$ cat config.mk
export PLATFORM = ihp-sg13g2
export DESIGN_NAME = sha1_wb_master
export DESIGN_NICKNAME = d
export VERILOG_FILES = /design/src/rtl/sha1_wb_pkg.sv /design/src/rtl/sha1_wb_master_port.sv /design/src/rtl/sha1_wb_master.sv
export SDC_FILE = /design/constraint.sdc
export NUM_CORES = 2
export LEC_CHECK = 0
export BUFFER_PORTS_ARGS = -buffer_cell sg13g2_buf_4
export CAP_MARGIN = 20
export CORE_MARGIN = 24
export CORE_UTILIZATION = 40
export CTS_CLUSTER_SIZE = 8
export DETAILED_ROUTE_END_ITERATION = 10
export PLACE_DENSITY = 0.71
export SLEW_MARGIN = 30
export SYNTH_ARGS = -nofsm -noshare
export SYNTH_HDL_FRONTEND = slang
export SYNTH_HIERARCHICAL = 1
export SYNTH_SLANG_ARGS = --single-unit
export TNS_END_PERCENT = 10
$ cat constraint.sdc
create_clock -name wb_clk_i -period 3.75 [get_ports wb_clk_i]
set_input_delay 0.1875 -clock wb_clk_i [delete_from_list [all_inputs] [get_ports wb_clk_i]]
set_output_delay 0.1875 -clock wb_clk_i [all_outputs]
set_load 0.005 [all_outputs]
$ cat src/rtl/sha1_wb_pkg.sv
// sha1_wb_pkg: register map, SHA1 responder constants and job FSM types
package sha1_wb_pkg;
  localparam logic [31:0] REG_GET_NR     = 32'h00;
  localparam logic [31:0] REG_GET_ID     = 32'h04;
  localparam logic [31:0] REG_MSG_IN     = 32'h08;
  localparam logic [31:0] REG_MSG_IN_IDX = 32'h0C;
  localparam logic [31:0] REG_OPS        = 32'h10;
  localparam logic [31:0] REG_DIGEST     = 32'h14;
  localparam logic [31:0] SHA1_ID        = 32'h53484131;
  localparam int OPS_ON    = 0;
  localparam int OPS_RESET = 1;
  localparam int OPS_PANIC = 2;
  localparam int OPS_DONE  = 3;
  typedef enum logic [2:0] {
    ERR_NONE         = 3'd0,
    ERR_ACK_TIMEOUT  = 3'd1,
    ERR_POLL_TIMEOUT = 3'd2,
    ERR_PANIC        = 3'd3,
    ERR_BAD_ID       = 3'd4
  } err_code_e;
  typedef enum logic [2:0] {
    S_IDLE, S_CHK_ID, S_ARM, S_MSG, S_POLL, S_DIG, S_FIN
  } state_e;
endpackage

$ cat src/rtl/sha1_wb_master_port.sv
// wb_master_port: one Wishbone transaction per req pulse, with ack timeout and a post-ack idle gap
module wb_master_port #(
  parameter int ACK_TIMEOUT = 16
) (
  input  logic        wb_clk_i,
  input  logic        reset,
  input  logic        i_req,
  input  logic        i_we,
  input  logic [31:0] i_adr,
  input  logic [31:0] i_dat,
  output logic        o_rsp_valid,
  output logic [31:0] o_rsp_data,
  output logic        o_timeout,
  output logic        o_cyc,
  output logic        o_stb,
  output logic        o_we,
  output logic [3:0]  o_sel,
  output logic [31:0] o_adr,
  output logic [31:0] o_dat,
  input  logic        i_wb_ack,
  input  logic [31:0] i_wb_dat
);
  localparam int TW = $clog2(ACK_TIMEOUT + 1);
  logic [TW-1:0] r_cnt;
  logic          r_gap;
  always_ff @(posedge wb_clk_i) begin
    o_rsp_valid <= 1'b0;
    o_timeout   <= 1'b0;
    r_gap       <= 1'b0;
    if (reset) begin
      {o_cyc, o_stb, o_we} <= '0;
      o_sel      <= '0;
      o_adr      <= '0;
      o_dat      <= '0;
      o_rsp_data <= '0;
      r_cnt      <= '0;
    end else if (o_cyc) begin
      if (i_wb_ack || r_cnt == TW'(ACK_TIMEOUT - 1)) begin
        {o_cyc, o_stb, o_we} <= '0;
        o_sel       <= '0;
        o_adr       <= '0;
        o_dat       <= '0;
        r_gap       <= 1'b1;
        o_rsp_valid <= i_wb_ack;
        o_timeout   <= !i_wb_ack;
        o_rsp_data  <= i_wb_ack ? i_wb_dat : o_rsp_data;
      end else
        r_cnt <= r_cnt + 1'b1;
    end else if (i_req && !r_gap) begin
      {o_cyc, o_stb} <= 2'b11;
      o_we  <= i_we;
      o_sel <= 4'hF;
      o_adr <= i_adr;
      o_dat <= i_we ? i_dat : '0;
      r_cnt <= '0;
    end
  end
endmodule

$ cat src/rtl/sha1_wb_master.sv
// sha1_wb_master: Wishbone initiator running one full SHA1 job (ID, arm, 16 words, poll, digest) per start
module sha1_wb_master
  import sha1_wb_pkg::*;
#(
  parameter logic [31:0] BASE_ADDRESS = 32'h30000024,
  parameter int          ACK_TIMEOUT  = 16,
  parameter int          POLL_LIMIT   = 1024
) (
  input  logic         wb_clk_i,
  input  logic         reset,
  input  logic         start,
  input  logic [511:0] msg_i,
  output logic         busy,
  output logic         done,
  output logic         error,
  output logic [2:0]   err_code,
  output logic [159:0] digest_o,
  output logic         wbm_cyc_o,
  output logic         wbm_stb_o,
  output logic         wbm_we_o,
  output logic [3:0]   wbm_sel_o,
  output logic [31:0]  wbm_adr_o,
  output logic [31:0]  wbm_dat_o,
  input  logic         wbm_ack_i,
  input  logic [31:0]  wbm_dat_i
);
  localparam int PW = $clog2(POLL_LIMIT + 1);
  state_e        r_state;
  err_code_e     r_err;
  logic [511:0]  r_msg;
  logic [3:0]    r_idx;
  logic [PW-1:0] r_poll;
  logic          r_req;
  logic          w_we;
  logic [31:0]   w_off;
  logic [31:0]   w_dat;
  logic          w_rsp_valid;
  logic          w_timeout;
  logic [31:0]   w_rsp_data;
  assign err_code = r_err;
  // Request fields follow the state, so they are settled when the port launches a cycle after r_req
  always_comb begin
    w_we  = r_state == S_ARM || r_state == S_MSG;
    w_off = r_state == S_CHK_ID ? REG_GET_ID :
            (r_state == S_ARM || r_state == S_POLL) ? REG_OPS :
            r_state == S_MSG ? REG_MSG_IN : REG_DIGEST;
    w_dat = r_state == S_ARM ? 32'h1 : r_state == S_MSG ? r_msg[{r_idx, 5'b0} +: 32] : '0;
  end
  wb_master_port #(.ACK_TIMEOUT(ACK_TIMEOUT)) u_port (
    .wb_clk_i    (wb_clk_i),
    .reset       (reset),
    .i_req       (r_req),
    .i_we        (w_we),
    .i_adr       (BASE_ADDRESS + w_off),
    .i_dat       (w_dat),
    .o_rsp_valid (w_rsp_valid),
    .o_rsp_data  (w_rsp_data),
    .o_timeout   (w_timeout),
    .o_cyc       (wbm_cyc_o),
    .o_stb       (wbm_stb_o),
    .o_we        (wbm_we_o),
    .o_sel       (wbm_sel_o),
    .o_adr       (wbm_adr_o),
    .o_dat       (wbm_dat_o),
    .i_wb_ack    (wbm_ack_i),
    .i_wb_dat    (wbm_dat_i)
  );
  always_ff @(posedge wb_clk_i) begin
    r_req <= 1'b0;
    if (reset) begin
      r_state  <= S_IDLE;
      r_err    <= ERR_NONE;
      r_msg    <= '0;
      r_idx    <= '0;
      r_poll   <= '0;
      busy     <= 1'b0;
      done     <= 1'b0;
      error    <= 1'b0;
      digest_o <= '0;
    end else if (w_timeout) begin
      {busy, error} <= 2'b01;
      r_err         <= ERR_ACK_TIMEOUT;
      r_state       <= S_IDLE;
    end else begin
      case (r_state)
        S_IDLE: if (start) begin
          r_msg    <= msg_i;
          {busy, done, error} <= 3'b100;
          r_err    <= ERR_NONE;
          digest_o <= '0;
          r_idx    <= '0;
          r_poll   <= '0;
          r_req    <= 1'b1;
          r_state  <= S_CHK_ID;
        end
        S_CHK_ID: if (w_rsp_valid) begin
          if (w_rsp_data != SHA1_ID) begin
            {busy, error} <= 2'b01;
            r_err         <= ERR_BAD_ID;
            r_state       <= S_IDLE;
          end else begin
            r_req   <= 1'b1;
            r_state <= S_ARM;
          end
        end
        S_ARM: if (w_rsp_valid) begin
          r_req   <= 1'b1;
          r_state <= S_MSG;
        end
        S_MSG: if (w_rsp_valid) begin
          r_req   <= 1'b1;
          r_idx   <= r_idx + 1'b1;
          r_state <= r_idx == 4'd15 ? S_POLL : S_MSG;
        end
        S_POLL: if (w_rsp_valid) begin
          if (w_rsp_data[OPS_DONE]) begin
            r_req   <= 1'b1;
            r_idx   <= '0;
            r_state <= S_DIG;
          end else if (w_rsp_data[OPS_PANIC] || r_poll == PW'(POLL_LIMIT - 1)) begin
            {busy, error} <= 2'b01;
            r_err         <= w_rsp_data[OPS_PANIC] ? ERR_PANIC : ERR_POLL_TIMEOUT;
            r_state       <= S_IDLE;
          end else begin
            r_poll <= r_poll + 1'b1;
            r_req  <= 1'b1;
          end
        end
        S_DIG: if (w_rsp_valid) begin
          digest_o[{r_idx[2:0], 5'b0} +: 32] <= w_rsp_data;
          r_idx   <= r_idx + 1'b1;
          r_req   <= r_idx != 4'd4;
          r_state <= r_idx == 4'd4 ? S_FIN : S_DIG;
        end
        S_FIN: begin
          {busy, done} <= 2'b01;
          r_state      <= S_IDLE;
        end
        default: r_state <= S_IDLE;
      endcase
    end
  end
endmodule
Word level (Yosys, flattened, before mapping) --
Index checks and enable logic that the tools add are counted.
Cells by class: add/sub/neg operators 5, multipliers 0, divide/modulo/power cells 0, order comparisons 0, equality and inequality tests 33, shift operators 3, multiplexer cells 86, bitwise gates (word level) 3, reductions and logical operators 33
Operators with widths (number):
- 512-bit by 10-bit variable part select with 32-bit output | 1
- 160-bit 2-to-1 mux | 2
- 160-bit one-hot mux with 2 select lines | 1
- 32-bit 2-to-1 mux | 8
- 160-bit bitwise mux | 1
- 32-bit by 10-bit variable shift with 160-bit output, first input constant | 1
- 32-bit by 10-bit variable part select with 160-bit output | 1
- 3-bit 2-to-1 mux | 15
- 11-bit 2-to-1 mux | 4
- 1-bit 2-to-1 mux | 32
- 32-bit by 31-bit inequality test with 1-bit output, second input constant | 1
- 30-bit by 5-bit adder with 31-bit output, first input constant | 1
- 5-bit 2-to-1 mux | 6
- 4-bit 2-to-1 mux | 7
- 7-bit AND reduction | 4
- 11-bit one-hot mux with 2 select lines | 1
- 2-bit by 1-bit inequality test with 1-bit output, second input constant | 9
- 3-bit one-hot mux with 6 select lines | 1
- 3-bit by 1-bit inequality test with 1-bit output, second input constant | 5
- 4-bit one-hot mux with 3 select lines | 1
- 6-bit AND reduction | 2
- 11-bit by 1-bit adder with 11-bit output, second input constant | 1
- 11-bit by 10-bit equality test with 1-bit output, second input constant | 1
- 2-bit inequality test, second input constant | 5
- 31 further kinds | 52
Word-level totals: bits in registers 808, bits in latches 0, memory bits (writable) 0, memory bits (read-only) 0, bits of input ports 548, memories kept 0

Longest topological paths before layout --
depth in word-level cells 7, depth in mapped cells 11, depth with buffers taken out 7

Modules after synthesis --
Netlist, hierarchy kept.
Modules (own cells, without submodules):
- sha1_wb_master | instances 1, cells an instance 3309, area an instance 61678.5 sq um
- wb_master_port | instances 1, cells an instance 590, area an instance 10652.3 sq um

Least setup slack after synthesis --
OpenSTA, ideal clock, no wires.
path type register -> register, start register r_idx[0], end register u_port.o_dat[10], setup time 0.119 ns, arrival 1.324 ns, setup slack 2.307 ns, stages on the path, launching flop included 8, buffers on the path 2, clock period less this slack 1.443 ns, cell sequence dfrbpq_1 -> buf_8 -> buf_1 -> mux4_1 -> mux4_1 -> nor2b_1 -> and4_1 -> a21o_1
On the way: cells in the longest elaborated chain, start to end 6
RTL lines:
- start, declared | RTL line sha1_wb_master.sv:31 | logic [3:0] r_idx;
- start signal, assigned | RTL line sha1_wb_master.sv:112 | r_idx <= r_idx + 1'b1;
- start signal, assigned | RTL line sha1_wb_master.sv:131 | r_idx <= r_idx + 1'b1;
- 512-bit by 10-bit variable part select with 32-bit output | RTL line sha1_wb_master.sv:47 | w_dat = r_state == S_ARM ? 32'h1 : r_state == S_MSG ? r_msg[{r_idx, 5'b0} +: 32] : '0;
- 32-bit 2-to-1 mux (2 in a row) | RTL line sha1_wb_master.sv:47
- via w_dat[10] | RTL line sha1_wb_master.sv:36 | logic [31:0] w_dat;
- 32-bit 2-to-1 mux | RTL line sha1_wb_master_port.sv:54 | o_dat <= i_we ? i_dat : '0;
- 32-bit 2-to-1 mux | RTL line sha1_wb_master_port.sv:49 | end else if (i_req && !r_gap) begin
- 32-bit 2-to-1 mux | RTL line sha1_wb_master_port.sv:37 | end else if (o_cyc) begin
- end signal, assigned | RTL line sha1_wb_master_port.sv:54
- end, declared | RTL line sha1_wb_master_port.sv:19 | output logic [31:0] o_dat,
The timed path passes the listed nets, and every way through them passes these cells. The select of a mux whose other input is x is not followed. A chain may end at the register's enable or synchronous reset.

Worst setup path in the final report --
start input start, end register r_msg[476]
On the way: cells in the longest elaborated chain, start to end 1
RTL lines:
- start, declared | RTL line sha1_wb_master.sv:11 | input logic start,
- 3-bit AND reduction (no source line)
- end signal, assigned | RTL line sha1_wb_master.sv:87 | r_msg <= msg_i;
- end, declared | RTL line sha1_wb_master.sv:30 | logic [511:0] r_msg;
No other way between the ends.

==> run_results.csv <==
group,metric,value,unit
floorplan,row_count,111,
synthesis,synth_largest_area_cell,"dfrbpq_1",
synthesis,ys_types,40,
cts,clk_path_buf_depth,3,
floorplan,num_tap_cells,0,
finish,syn_to_final_growth,41.5,%
cts,cts_resized,0,
power_and_ir_drop,p_clk_share,33.5,%
grt,grt_pass1_wl,322,mm
critical_path,critical_path.max_fanout,8,
cts,cts_root_buf,"buf_16",
power_and_ir_drop,p_sw_share,18.8,%
critical_path,start_kind,"primary input",
floorplan,dieHeight,473,um
finish,register_area,39400,um2
critical_path,crit_buf_inv,5,
finish,final_cells,6221,
synthesis,ys_seq_elements,804,
route,drc,0,
synthesis,synthTopCellsByCount,"nand2_1, dfrbpq_1, a21oi_1",
critical_path,crit_required,4.01,ns
sta,tns,0,ns
grt,grt_pass1_vias,37400,
floorplan,die_w,473,um
synthesis,synth_most_common_cell,"nand2_1",
finish,fill_cells,8911,
grt,grt_start_max_net_pins,17,
floorplan,dieArea,224000,um2
finish,nets,6759,
floorplan,start_util,40.6,%
route,vias,37200,
sta,slew_headroom,63.1,%
placed_design,gp_congestion,0.618,
sta,hold_violations,0,
cts,clk_latency,0.38,ns
grt,grt.total_usage,12.9,%
cts,cts_buffers,118,
critical_path,worstPathCellList,"dlygate4sd3_1 > buf_4 > nand2b_2 > nand2b_1 > nor3_1 > buf_1 > buf_1 > nand2_1 > a21oi_1 > dlygate4sd3_1",
synthesis,synth-warning-count,4,
cts,h-tree-depth,4,
critical_path,critPathTopFamily,"buffers and inverters",
synthesis,syn_area_per_cell,18.6,um2
route,firstDrtPassIters,5,
synthesis,yosysSeqAreaShare,54.5,%
critical_path,worst_path_max_delay_cell,"nor3_1",
critical_path,critPathMaxStageDelay,0.68,ns
placed_design,placed_cells,5617,
power_and_ir_drop,p_seq_share,54.4,%
cts,cts.sinks,804,
route,first_iter_violations,2826,
sta,max_clock_freq,419,MHz
finish,diodes,0,
run_status,status,"finished, violations left",
floorplan,core_area,178000,um2
critical_path,criticalPathCategory,"primary input to flip-flop",
route,wl_per_cell,37.1,um
route,vias_per_cell,5.98,
power_and_ir_drop,ir_worst_vdd,0.00966,V
grt,grt-ovfl-total,0,
route,final_antenna_net_count,0,
sta,worst-slew-pin-transition,0.926,ns
hold_path,min_path_type,"primary input to flip-flop",
power_and_ir_drop,p_comb_share,12.1,%
run_status,violations,"fanout limit",
sta,post-route-period-util,63.7,%
sta,drv_fanout,1,
critical_path,arrival,2.65,ns
cts,cts_tree,"built",
power_and_ir_drop,switching_power,4310,uW
sta,period_needed,2.39,ns
sta,drv_slew,0,
power_and_ir_drop,intPower,18600,uW
power_and_ir_drop,p_leak,5.58,uW
critical_path,end_kind,"flip-flop",
synthesis,synthCells,3899,
sta,rsz0062_at_grt,"no",
grt,grt_antenna_before_repair,3,
placed_design,hpwl,179,mm
placed_design,io_buffer_count,784,
synthesis,synth_area,72300,um2
flow_run,max-cap-violations,0,
synthesis,synth_flop_cell,"dfrbpq_1",
finish,multi_input_area,27800,um2
synthesis,synth_top_area_share,54.5,%
sta,setup_violations,0,
finish,drive_gt1_share,15.3,%
route,routed_wl,231,mm
critical_path,r2r_setup_slack,1.38,ns
sta,fin_worst_skew,0.0419,ns
cts,clk_pin_slew_worst_paths,0.03,ns
power_and_ir_drop,power_density,224,nW/um2
floorplan,ios,785,
synthesis,yosys-top-cells-area,"dfrbpq_1, nand2_1, mux4_1, a21oi_1, a22oi_1",
[metal layers]
layer,GRT usage [%],share of wire (%),wire [um],vias to the layer above
Metal1,-,-,-,18100
Metal2,31.4,50,116000,17600
Metal3,20.3,44,101000,1489
Metal4,1.04,5.8,13500,25
Metal5,0.0454,0.12,278,-
[cells by family after synthesis]
| group | share of synthesized area [%] |
|---|---|
| AND/OR/NAND/NOR | 17.1 |
| AO/OA/AOI/OAI | 12.8 |
| flip-flops | 54.5 |
| buffers and inverters | 7.06 |
| multiplexers | 8.50 |
| other | 0.0301 |
| XOR/XNOR | 0.0201 |
[power by group through the flow]
stage / registers, uW / logic (uW) / clock network, uW
floorplan: 12400 / 1580 / 0
global placement: 12600 / 2340 / 0
detailed placement: 12600 / 2370 / 0
global route: 12500 / 2970 / 7990
CTS: 12500 / 2700 / 7670
finish: 12500 / 2780 / 7680
[flip-flops by register name, summed over array words and instances (netlist names), 3 cells and up]
register           flops
r_poll                11
u_port/o_adr          32
r_idx                  4
err_code               3
r_msg                512
u_port/r_cnt           5
digest_o             160
r_state                3
u_port/o_rsp_data     32
u_port/o_dat          32
[what timing repair did]
action / CTS / global route
hold buffers: 469 / 5
hold endpoints to repair: 468 / 5
setup buffers: 0 / 0
endpoints found under the setup margin: 0 / 0
[stage by stage]
stage	util [%]	total power (uW)	worst slack, ns	instance area [um2]	hold WS (ns)
finish	57.4	22900	1.36	102000	0.0423
global route	57.4	23500	1.03	102000	0.00327
CTS	57.4	22800	1.40	102000	0.000290
detailed placement	49.8	14900	1.41	88700	0.270
global placement	49.8	14900	1.48	88700	0.269
floorplan	-	14000	2.31	78400	0.252
[worst min-delay path, delay by kind of cell]
kind / cells / cell delay [ns]
and+or+nand+nor: 1 / 0.05
buffers and inverters: 1 / 0.06
AOI/OAI and AO/OA: 1 / 0.05
[final timing paths]
| check | startpoint | endpoint | depth (start not counted) |
|---|---|---|---|
| worst max register to register | r_state[1] | r_msg[27] | 9 |
| worst max-delay path | start | r_msg[476] | 10 |
| worst min register to register | r_poll[10] | r_poll[10] | 2 |
| worst min-delay path | msg_i[288] | r_msg[288] | 3 |
[final cells by class]
| class | count | share of cell area, % |
|---|---|---|
| Tie cell | 833 | 5.91 |
| Clock buffer | 129 | 5.72 |
| Multi-Input combinational cell | 2643 | 27.2 |
| Sequential cell | 804 | 38.5 |
| Inverter | 23 | 0.128 |
| Clock inverter | 1 | 0.0106 |
| Timing Repair Buffer | 1788 | 22.6 |
[cells in the final DEF, fill, tap and decap left out, drive strengths merged]
master / count
dfrbpq: 804
or2: 8
xnor2: 1
tielo: 26
nand4: 11
nor3: 18
or3: 1
nor4: 5
or4: 1
a21oi: 577
a21o: 87
nor2: 168
o21ai: 33
a221oi: 70
a22oi: 150
nand3: 7
nand3b: 10
mux2: 3
and4: 38
nand2b: 80
tiehi: 807
dlygate4sd3: 474
and2: 26
buf: 1443
mux4: 160
and3: 40
inv: 24
nor2b: 45
nand2: 1104
No activity file was read; power rests on OpenSTA's default activity.
